$ cat config.mk
export PLATFORM = asap7
export DESIGN_NAME = cf_fft_addr_seq
export DESIGN_NICKNAME = d
export VERILOG_FILES = /design/src/rtl/cf_fft_addr_seq.sv
export SDC_FILE = /design/constraint.sdc
export NUM_CORES = 1
export LEC_CHECK = 0
export BUFFER_PORTS_ARGS = -buffer_cell BUFx2_ASAP7_75t_R
export CAP_MARGIN = 20
export CORE_ASPECT_RATIO = 0.7
export CORE_UTILIZATION = 59
export CORNER = BC
export CTS_CLUSTER_DIAMETER = 5
export CTS_CLUSTER_SIZE = 28
export DETAILED_ROUTE_END_ITERATION = 7
export PLACE_DENSITY = 0.83
export SYNTH_ARGS = -nofsm -noshare
export SYNTH_HDL_FRONTEND = slang
export SYNTH_SLANG_ARGS = --single-unit
$ cat constraint.sdc
# times in ps, capacitances in fF
create_clock -name clock_c -period 212 [get_ports clock_c]
set_clock_uncertainty 15 [all_clocks]
set_input_delay 10.6 -clock clock_c [delete_from_list [all_inputs] [get_ports clock_c]]
set_output_delay 10.6 -clock clock_c [all_outputs]
set_load 10 [all_outputs]
$ cat src/rtl/cf_fft_addr_seq.sv
// Radix-2 decimation-in-frequency FFT address sequencer.
// Walks stage s = 0..LOG2N-1 and butterfly b = 0..N/2-1. For each accepted
// advance it emits a registered (addr_a, addr_b, twiddle) triple, and it
// flags the final butterfly of each stage and the end of the transform.
module cf_fft_addr_seq #(
  parameter int unsigned LOG2N = 10,
  parameter int unsigned SW    = $clog2(LOG2N)
) (
  input  logic             clock_c,
  input  logic             reset,
  input  logic             start_i,
  input  logic             clear_i,
  input  logic             enable_i,
  output logic [SW-1:0]    stage_o,
  output logic [LOG2N-1:0] addr_a_o,
  output logic [LOG2N-1:0] addr_b_o,
  output logic [LOG2N-2:0] tw_o,
  output logic             valid_o,
  output logic             last_o,
  output logic             done_o,
  output logic             busy_o
);

  localparam logic [SW-1:0] S_MAX = SW'(LOG2N - 1);

  typedef enum logic [1:0] {
    ST_IDLE,
    ST_RUN,
    ST_DONE
  } state_e;

  state_e           state_q, state_d;
  logic [SW-1:0]    s_q, s_d;
  logic [LOG2N-2:0] b_q, b_d;
  logic             fin_q, fin_d;
  logic [SW-1:0]    stage_q, stage_d;
  logic [LOG2N-1:0] addr_a_q, addr_a_d;
  logic [LOG2N-1:0] addr_b_q, addr_b_d;
  logic [LOG2N-2:0] tw_q, tw_d;
  logic             valid_q, valid_d;
  logic             last_q, last_d;

  logic [SW-1:0]    p;
  logic [LOG2N-1:0] bit_p, low_mask, b_ext, low, ins_a, ins_b, tw_full;
  logic [LOG2N-2:0] tw_cur;

  // DIF address/twiddle for the current (s, b): insert a 0 at bit p = LOG2N-1-s
  always_comb begin
    p        = S_MAX - s_q;
    bit_p    = {{(LOG2N-1){1'b0}}, 1'b1} << p;
    low_mask = bit_p - LOG2N'(1);
    b_ext    = {1'b0, b_q};
    low      = b_ext & low_mask;
    ins_a    = ((b_ext & ~low_mask) << 1) | low;
    ins_b    = ins_a | bit_p;
    tw_full  = low << s_q;
    tw_cur   = tw_full[LOG2N-2:0];
  end

  // Next-state, loop counters and output-register inputs
  always_comb begin
    state_d  = state_q;
    s_d      = s_q;
    b_d      = b_q;
    fin_d    = fin_q;
    stage_d  = stage_q;
    addr_a_d = addr_a_q;
    addr_b_d = addr_b_q;
    tw_d     = tw_q;
    valid_d  = 1'b0;
    last_d   = 1'b0;
    if (clear_i) begin
      state_d = ST_IDLE;
      s_d     = '0;
      b_d     = '0;
      fin_d   = 1'b0;
    end else begin
      unique case (state_q)
        ST_IDLE: begin
          if (start_i) begin
            state_d = ST_RUN;
            s_d     = '0;
            b_d     = '0;
            fin_d   = 1'b0;
          end
        end
        ST_RUN: begin
          // fin_q marks that the final triple is on the outputs now; DONE
          // follows one cycle later so done_o never overlaps valid_o.
          if (fin_q) begin
            state_d = ST_DONE;
            fin_d   = 1'b0;
          end else if (enable_i) begin
            stage_d  = s_q;
            addr_a_d = ins_a;
            addr_b_d = ins_b;
            tw_d     = tw_cur;
            valid_d  = 1'b1;
            last_d   = (b_q == '1);
            if (b_q != '1) begin
              b_d = b_q + (LOG2N-1)'(1);
            end else if (s_q != S_MAX) begin
              b_d = '0;
              s_d = s_q + SW'(1);
            end else begin
              b_d   = '0;
              s_d   = '0;
              fin_d = 1'b1;
            end
          end
        end
        ST_DONE: begin
          if (start_i) begin
            state_d = ST_RUN;
            s_d     = '0;
            b_d     = '0;
            fin_d   = 1'b0;
          end else begin
            state_d = ST_IDLE;
          end
        end
        default: state_d = ST_IDLE;
      endcase
    end
  end

  // State, counter and output registers with synchronous reset
  always_ff @(posedge clock_c) begin
    if (reset) begin
      state_q  <= ST_IDLE;
      s_q      <= '0;
      b_q      <= '0;
      fin_q    <= 1'b0;
      stage_q  <= '0;
      addr_a_q <= '0;
      addr_b_q <= '0;
      tw_q     <= '0;
      valid_q  <= 1'b0;
      last_q   <= 1'b0;
    end else begin
      state_q  <= state_d;
      s_q      <= s_d;
      b_q      <= b_d;
      fin_q    <= fin_d;
      stage_q  <= stage_d;
      addr_a_q <= addr_a_d;
      addr_b_q <= addr_b_d;
      tw_q     <= tw_d;
      valid_q  <= valid_d;
      last_q   <= last_d;
    end
  end

  assign stage_o  = stage_q;
  assign addr_a_o = addr_a_q;
  assign addr_b_o = addr_b_q;
  assign tw_o     = tw_q;
  assign valid_o  = valid_q;
  assign last_o   = last_q;
  assign done_o   = (state_q == ST_DONE);
  assign busy_o   = (state_q == ST_RUN);

endmodule

* Word level (Yosys, flattened, before mapping)
Index checks and enable logic that the tools add are counted.
Operators by class: $add $sub $neg 4, equality and inequality tests 11, shift-type cells 2, muxes and demuxes 22, bitwise logic cells 9, reduce and logical (&&, ||, !) cells 11
Operators with widths (count):
- $mux 9 | 4
- $mux 4 | 5
- $or 10x10->10 | 2
- $pmux 9 s2 | 1
- $and 9x10->10 | 1
- $shl 1x4->10 const A | 1
- $shl 10x4->9 | 1
- $sub 10x1->10 const B | 1
- $add 9x1->9 const B | 1
- $and 9x9->9 | 1
- $eq 9x9->1 const B | 1
- $ne 9x9->1 const B | 1
- $not 9->9 | 1
- $ne 2x2->1 const B | 4
- $pmux 4 s2 | 1
- $reduce_and 4->1 | 2
- $mux 1 | 7
- $pmux 2 s3 | 1
- $reduce_and 5->1 | 1
- $reduce_or 5->1 | 1
- $add 4x1->4 const B | 1
- $mux 2 | 2
- $ne 2x1->1 const B | 2
- $ne 4x4->1 const B | 1
- other kinds (10) | 15
Storage, ports and cells: flip-flop bits (word level) 51, input port bits 5, output and inout bits 37, logic and storage cells 69

* Depth between registers and ports, before layout
Gate-level depths: netlist of run 1.
word-level depth 7, mapped depth 7, gate-level depth less buffers 6

* Least setup slack after synthesis of run 1
OpenSTA, ideal clock, no wires.
path type reg-to-reg, start register b_q[2], end register s_q[1], setup time 15.0 ps, arrival 174.1 ps, data required time 182.0 ps, setup slack 7.9 ps, stages on the path, launching flop included 7, path buffers 1, period minus slack after synthesis 204.1 ps, cell sequence DFFHQNx1 -> BUFx6f -> OR5x2 -> NOR2x2 -> AND5x2 -> AO32x1 -> AO21x2
On the way: longest elaborated chain between the ends 3
Ends and longest elaborated chain:
- start, declared | line 34 | logic [LOG2N-2:0] b_q, b_d;
- start signal, assigned | line 132 | b_q <= '0;
- start signal, assigned | line 143 | b_q <= b_d;
- $ne 9x9->1 | line 100 | if (b_q != '1) begin
- $ne 2x2->1 (no line)
- $reduce_and 5->1 (no line)
- end signal, assigned | line 131 | s_q <= '0;
- end signal, assigned | line 142 | s_q <= s_d;
- end, declared | line 33 | logic [SW-1:0] s_q, s_d;
No other way between the ends. A chain may end at the register's enable or synchronous reset.

* Final worst setup path of run 1
start register state_q[0], end register addr_a_q[3] (netlist: addr_a_o[3])
On the way: longest elaborated chain between the ends 2
Ends and longest elaborated chain:
- start, declared | line 32 | state_e state_q, state_d;
- start signal, assigned | line 141 | state_q <= state_d;
- $eq 2x1->1 | line 78 | unique case (state_q)
- $reduce_and 4->1 (no line)
- end signal, assigned | line 146 | addr_a_q <= addr_a_d;
- end, declared | line 37 | logic [LOG2N-1:0] addr_a_q, addr_a_d;
No other way between the ends.

==> reports/metrics.cfg, run 1 <==
[grt]
grt_pass1_wl_um = 1539
grt_use_total_pct = 10.44
grt_pass1_vias = 3127
grt_max_degree = 23
gr-total-overflow = 0

[placement]
dpl.cell_count = 449
place_congestion = 0.5918
hpwlAfterDp_um = 708
io_buffers = 41

[worst_setup_path]
arrival_ps = 224
critPathMaxStageDelay_ps = 50
endpoint_kind = register
rrSetupSlack_ps = 7
required_ps = 231
cp-start-kind = register
crit_type = reg2reg
critPathSlowestCell = DFFHQNx1
cp_top_family = simple AND/OR/NAND/NOR gates
critPathBufInv = 2
worstPathCellList = INVx4 -> AND3x1 -> NAND2x1 -> BUFx6f -> AO21x1 -> AOI21x1
crit_fanout = 14

[logic_synthesis]
yosys.area_share.simple_pct = 24.33
synth_area_um2 = 43.80
synthTopCellsByArea = DFFHQNx1 (34%), OA211x2 (6.7%), AO21x1 (6.0%), INVx1 (5.0%), AND2x2 (4.8%)
yosys.area.top_type_share_pct = 33.95
ys_types = 43
syn_inst = 354
ys_seq_area_share_pct = 33.95
synth_xor_area_share_pct = 1.099
synthAdderAreaFrac_pct = 0
synth_fp_nets = 359
yosysWarnings = 1
synth-compound-area-share_pct = 29.36
syn_avg_cell_area_um2 = 0.1237
synth_comb_area_leader = compound AO/OA/AOI/OAI gates
synth.ff_latch_count = 51
synth_top_area_cell = DFFHQNx1

[die]
ios = 42
core_area_um2 = 72.03
fp.dieW_um = 12.30
rows = 26
die_area_um2 = 113.3
start_util_pct = 60.81
die_h_um = 9.209

[layout]
drive_gt1_share_pct = 42.69
utilization_pct = 69.76
layout.cells.non_filler = 469
nNetsFinal = 421
syn_to_final_growth_pct = 14.71
diodes = 0

[clocking]
ctsHtreeMaxLevel = 2
clkSlewWorstSetupHoldPaths_ps = 34
root_buffer = BUFx2
numCtsBuffers = 5
cts_tree = built
cts.sinks = 51
clock_path_buffers = 2
clkLatencyLatePin_ps = 43

[sta]
fmax_mhz = 4885
hold_violations = 0
slew_violations = 0
tightest_slew_ps = 84.04
fin_tns_setup_ps = 0
timing.final.crit_share_pct = 96.57
fin_crit_ps = 204.7
rsz0062_at_grt = false
setup_violations = 0
maxSlewHeadroom_pct = 73.74

[routing]
finalWirelength_um = 942
via_count = 3495
drt_iter0_drc = 67
ant_nets = 0
drc = 0
firstDrtPassIters = 4
wl_per_cell_um = 2.009
viasPerCell = 7.452

[worst_hold_path]
holdCritPathClass = in2reg

[pwr]
powerDensity_nw_per_um2 = 12860
power_leakage_nw = 35.92
ir_worst_vdd_mv = 5.191

[run]
drv_cap = 0

[outcome]
status = complete, no violations

-- report_power, final --
group	total (mW)	leakage (nW)	internal, mW	switching, mW
Sequential	0.371	8.40	0.368	0.00272
Clock	0.199	0.582	0.0786	0.120
Combinational	0.0763	26.9	0.0273	0.0489
-- area by class of cell --
type	instances	area, µm²
clock buffer	7	0.7144
clock inverter	1	0.07290
fill	390	21.78
inverter	53	2.406
multi-input combinational	224	24.12
sequential	51	14.87
tap	52	1.516
timing repair buffer	81	6.546
-- tightest hold or removal path, cell delays in order --
cell	delay [ps]
BUFx2	10
BUFx2	11
BUFx2	15
BUFx3	19
AOI211x1	8
-- state kept, by name, summed over array words and instances, names as in the netlist --
signal	cells
tw_o	9
addr_a_o	10
b_q	9
last_o	1
stage_o	4
state_q	2
s_q	4
valid_o	1
addr_b_o	10
fin_q	1
-- Yosys cell counts (all sizes together) --
library cell  instances
XNOR2                 3
OA31                  1
AO31                  1
OR5                   2
AND2                 26
OR4                   8
NOR2                  5
AOI221                7
OAI21                 5
AOI211                6
AO21                 31
OA22                  1
OA21                 14
NAND2                23
OA211                25
INV                  53
OR2                   3
AND4                  4
AND5                  2
AOI21                10
AO32                  7
OR3                  19
DFFHQN               51
AO221                 1
AND3                 20
BUF                  26
-- cell usage in the layout (no fill, tap or decap), drive strengths merged, types with 14 or more instances in the layout --
cell	count
AND2	26
INV	54
NAND2	23
OA21	14
AND3	20
AO21	31
DFFHQN	51
OR3	19
OA211	25
BUF	88
-- metrics by stage --
step / setup WS, ps / hold WS [ps] / power (mW) / instance area [µm²]
floorplan: 7.885 / 5.726 / 0.4438 / 43.80
global placement: 11.86 / 17.65 / 0.4558 / 48.46
detailed placement: 10.37 / 17.62 / 0.4563 / 48.46
CTS: 7.365 / 3.028 / 0.6456 / 50.13
global route: 1.522 / 3.546 / 0.6576 / 50.24
finish: 7.280 / 3.626 / 0.6460 / 50.24
-- final timing paths --
path | from | endpoint | cells past startpoint
worst min register to register | addr_a_o[1] | addr_a_o[1] | 1
worst max-delay path | state_q[0] | addr_a_o[3] | 6
worst max register to register | state_q[0] | addr_a_o[3] | 6
worst min-delay path | reset | addr_a_o[7] | 5
-- routing by layer --
layer | GRT usage (%) | wire [µm] | part of all wire [%]
M2 | 25.95 | 345 | 37
M3 | 19.47 | 435 | 46
M4 | 3.584 | 140 | 15
M5 | 1.866 | 19 | 2.0
M6 | 0 | 1 | 0.11
M7 | 0 | 0 | 0
-- what timing repair did --
action,CTS,global route
setup buffers,0,0
hold buffers,12,0
gates resized for setup,0,2
hold endpoints to repair,31,0
setup endpoints to repair,0,6
-- kinds of logic (layout without fill, tap and decap cells) --
family | after synthesis | count (layout)
compound gates | 109 | 109
buf+inv | 79 | 142
simple gates | 112 | 112
xor+xnor | 3 | 3
flops | 51 | 51
Power figures use the tool's default switching activity.
==> run 2: changes to the inputs <==
--- a/config.mk
+++ b/config.mk
@@ -9,10 +9,10 @@
 export CAP_MARGIN = 20
 export CORE_ASPECT_RATIO = 0.7
-export CORE_UTILIZATION = 59
+export CORE_UTILIZATION = 60
 export CORNER = BC
 export CTS_CLUSTER_DIAMETER = 5
 export CTS_CLUSTER_SIZE = 28
 export DETAILED_ROUTE_END_ITERATION = 7
-export PLACE_DENSITY = 0.83
+export PLACE_DENSITY = 0.84
 export SYNTH_ARGS = -nofsm -noshare
 export SYNTH_HDL_FRONTEND = slang
==> constraint.sdc (replaced) <==
# times in ps, capacitances in fF
create_clock -name clock_c -period 260 [get_ports clock_c]
set_clock_uncertainty 15 [all_clocks]
set_input_delay 26 -clock clock_c [delete_from_list [all_inputs] [get_ports clock_c]]
set_output_delay 26 -clock clock_c [all_outputs]
set_load 10 [all_outputs]
==> run 2 against run 1 <==
Non-clock buffer count is 25 lower. Final cell count is 5.3% lower. Wire length is 2.8% lower. Total power is 14% lower. Largest cell class unchanged. Critical endpoint is now busy_o.
==> reports/metrics.cfg, run 2 (synthesis gave the netlist of run 1 again) <==
[layout]
drive_gt1_share_pct = 38.78
syn_to_final_growth_pct = 9.987
nNetsFinal = 396
diodes = 0
mostFrequentLayoutCells = DFFHQNx1 (51), BUFx2 (51), INVx1 (50), AO21x1 (30), OA211x2 (25)

[worst_setup_path]
crit_fanout = 7
crit_type = reg2out
required_ps = 219
arrival_ps = 187
endpoint_kind = output port
cp-start-kind = register

[die]
fp.dieW_um = 12.21
die_h_um = 9.148
ios = 42
core_area_um2 = 71.27
start_util_pct = 61.46
die_area_um2 = 111.7
rows = 26

[clocking]
clock_path_buffers = 2
cts.sinks = 51
clkSlewWorstSetupHoldPaths_ps = 33
clkLatencyLatePin_ps = 43
numCtsBuffers = 5
cts_tree = built
ctsHtreeMaxLevel = 2
root_buffer = BUFx2

[grt]
gr-total-overflow = 0
m3_usage_pct = 18.92
grt_use_total_pct = 10.02
grt-busiest-layer = M2
grt_max_degree = 26
grtUsagem2_pct = 24.99
grt_pass1_vias = 3073
grt_use_m4_pct = 2.823
grt_pass1_wl_um = 1479

[sta]
fin_crit_ps = 227.5
rsz0062_at_grt = false
maxSlewHeadroom_pct = 70.43
fin_tns_setup_ps = 0
slew_violations = 0
fmax_mhz = 4395
hold_violations = 0
timing.final.crit_share_pct = 87.51
setup_ws_ps = 32.48
tightest_slew_ps = 94.61
setup_violations = 0

[routing]
dr_wl_m4_um = 130
wl_per_cell_um = 2.063
via_count = 3431
wl_m2_um = 340
finalWirelength_um = 916
routed-wl-m3_um = 424
drt_iter0_drc = 78
viasPerCell = 7.727
drc = 0
firstDrtPassIters = 4
ant_nets = 0

[placement]
place_congestion = 0.5751
hpwlAfterDp_um = 673.8
place_ws_ps = 39.54
io_buffers = 41

[run]
drv_cap = 0

[worst_hold_path]
holdCritPathClass = in2reg

[pwr]
powerDensity_nw_per_um2 = 11530
ir_worst_vdd_mv = 3.652
power.total_uw = 555.6
power_leakage_nw = 32.89

[outcome]
status = complete, no violations

[run 2: layout make-up]
cell class,instances,area [µm²]
Clock buffer,8,1.035
Fill cell,362,23.09
Inverter,53,2.406
Multi-Input combinational cell,224,24.00
Sequential cell,51,14.87
Tap cell,52,1.516
Timing Repair Buffer,56,4.345
[run 2: power by group]
| part | switching [mW] | internal, mW |
|---|---|---|
| clock network | 0.0986 | 0.0961 |
| registers | 0.00256 | 0.300 |
| logic | 0.0386 | 0.0194 |
| total | 0.140 | 0.416 |
[run 2: path summary, 6_finish.rpt]
kind                 end   startpoint  slack (ps)  cells past startpoint
max               busy_o   state_q[0]          32                      4
min               b_q[8]      clear_i           5                      4
max reg2reg  addr_a_o[3]   state_q[0]          37                      6
min reg2reg  addr_a_o[5]  addr_a_o[5]          27                      1
[run 2: metal layers]
layer	vias up	share of wire, %
M3	307	46
M7	-	0
M6	0	0
M4	32	14
M1	1304	-
M5	0	2.2
M2	1788	37
[run 2: worst max-delay path, stage by stage (launching register included)]
cell      delay (ps)
DFFHQNx1          59
INVx4             10
NAND2x1           24
INVx2             18
BUFx2             30
[run 2: what timing repair did]
item	in CTS	in global routing
setup buffers	0	0
gates resized for setup	0	0
endpoints found under the hold margin	6	0
hold buffers	5	0
[run 2: stage by stage]
stage / instances / utilization, % / cell area [µm²] / hold slack, ps
3_3_place_gp: 431 / 65.63 / 46.77 / 25.59
2_1_floorplan: 354 / - / 43.80 / 21.13
3_5_place_dp: 431 / 65.63 / 46.77 / 25.53
4_1_cts: 444 / 67.59 / 48.17 / 3.450
6_report: 444 / 67.59 / 48.17 / 4.578
5_1_grt: 444 / 67.59 / 48.17 / 3.548
==> run 3: changes to the inputs <==
ABC_CLOCK_PERIOD_IN_PS = 250   (was not set)
CELL_PAD_IN_SITES_DETAIL_PLACEMENT = 0   (was not set)
CELL_PAD_IN_SITES_GLOBAL_PLACEMENT = 1   (was not set)
CORE_UTILIZATION = 46   (was 60)
PLACE_DENSITY = 0.83   (was 0.84)
clock period = 250 ps   (was 260 ps; I/O delays follow)
==> run 3 against run 2 <==
Sequential power is 4% higher. Wire length is 2.5% higher. Clock power is 6% higher. Utilization is 14 points lower. Largest cell class unchanged. Sequential share of layout area is 0.18 points lower. Final cell count is 1.6% higher. Count of clock-buffer cells in the layout is 2 lower. Worst hold slack worse by 3.6 ps. Final area is 0.58% higher. Critical path depth is 1 higher. Critical path type is now reg2reg. Worst setup slack worse by 13 ps. First-iteration DRC count is 65% higher.
==> reports/metrics.cfg, run 3 (synthesis gave the netlist of run 1 again) <==
[outcome]
status = complete, no violations

[sta]
maxSlewHeadroom_pct = 74.01
setup_ws_ps = 19.24
hold_violations = 0
fin_tns_setup_ps = 0
rsz0062_at_grt = false
slew_violations = 0
fin_crit_ps = 230.8
tightest_slew_ps = 83.16
timing.final.crit_share_pct = 92.30
fmax_mhz = 4334
setup_violations = 0

[grt]
gr-total-overflow = 0
grt_pass1_vias = 3057
grt_max_degree = 27
grt_pass1_wl_um = 1488
grt_use_total_pct = 8.476

[routing]
drc = 0
drt_iter0_drc = 129
viasPerCell = 7.337
finalWirelength_um = 939
wl_per_cell_um = 2.082
via_count = 3309
firstDrtPassIters = 4
ant_nets = 0

[layout]
drive_gt1_share_pct = 38.93
diodes = 0
mostFrequentLayoutCells = DFFHQNx1 (51), INVx1 (50), BUFx2 (46), AO21x1 (30), OA211x2 (25)
final_common_cell = DFFHQNx1
syn_to_final_growth_pct = 10.62
nFillCells = 512
nNetsFinal = 398

[pwr]
power_leakage_nw = 33.08
powerDensity_nw_per_um2 = 11980
ir_worst_vdd_mv = 4.346

[die]
start_util_pct = 48.18
rows = 29
die_area_um2 = 138.8
fp.dieW_um = 13.66
ios = 42
die_h_um = 10.16
core_area_um2 = 90.91

[clocking]
cts.sinks = 51
clkSlewWorstSetupHoldPaths_ps = 23
root_buffer = BUFx4
ctsHtreeMaxLevel = 2
cts_tree = built
clkLatencyLatePin_ps = 44
numCtsBuffers = 5
cts_setup_buffers = 0
clock_path_buffers = 2
postCtsHoldBufs = 5
cts_resized = 0

[placement]
io_buffers = 41
hpwlAfterDp_um = 697
place_congestion = 0.5793
place_ws_ps = 30.19

[worst_setup_path]
crit_type = reg2reg
endpoint_kind = register
cp-start-kind = register
crit_fanout = 24
arrival_ps = 247
required_ps = 266

[worst_hold_path]
holdCritPathClass = in2reg

[run]
drv_cap = 0

-- run 3: critical path: stages (launching register included) --
cell,delay (ps)
DFFHQNx1,58
INVx4,11
AND3x1,25
AND2x2,41
OA211x2,47
AOI221x1,13
-- run 3: stage by stage --
step | area [µm²] | std cells | utilization, % | hold WS [ps] | power, mW
2_1_floorplan | 43.80 | 354 | - | 20.13 | 0.3763
3_3_place_gp | 47.06 | 439 | 51.77 | 25.41 | 0.3855
3_5_place_dp | 47.06 | 439 | 51.77 | 25.00 | 0.3857
4_1_cts | 48.45 | 451 | 53.30 | 0.6557 | 0.5825
5_1_grt | 48.45 | 451 | 53.30 | 1.177 | 0.5919
6_report | 48.45 | 451 | 53.30 | 0.9723 | 0.5806
-- run 3: area by class of cell --
type                       count  area [µm²]  share of cell area [%]
tap                           58       1.691                   3.491
inverter                      53       2.406                   4.965
clock inverter                 1     0.07290                  0.1505
timing repair buffer          58       4.461                   9.209
sequential                    51       14.87                   30.70
multi-input combinational    224       24.00                   49.53
clock buffer                   6      0.9477                   1.956
-- run 3: report_power, final --
part           internal (mW)  switching (mW)  leakage (nW)
logic                 0.0203          0.0400          23.8
registers              0.312         0.00264          8.40
clock network          0.104           0.102         0.886
total                  0.435           0.145          33.1
-- run 3: worst paths after layout --
kind | start | cells past startpoint | slack [ps] | to
min reg2reg | addr_a_o[1] | 1 | 26 | addr_a_o[1]
max | state_q[0] | 5 | 19 | addr_b_o[5]
max reg2reg | state_q[0] | 5 | 19 | addr_b_o[5]
min | clear_i | 4 | 1 | b_q[8]
-- run 3: layer usage --
layer,global-route usage (%),up-vias,wire (µm)
M6,0,0,0
M1,-,1307,-
M4,2.696,29,97
M5,1.779,0,21
M2,21.79,1748,407
M7,0,-,0
M3,15.07,225,413
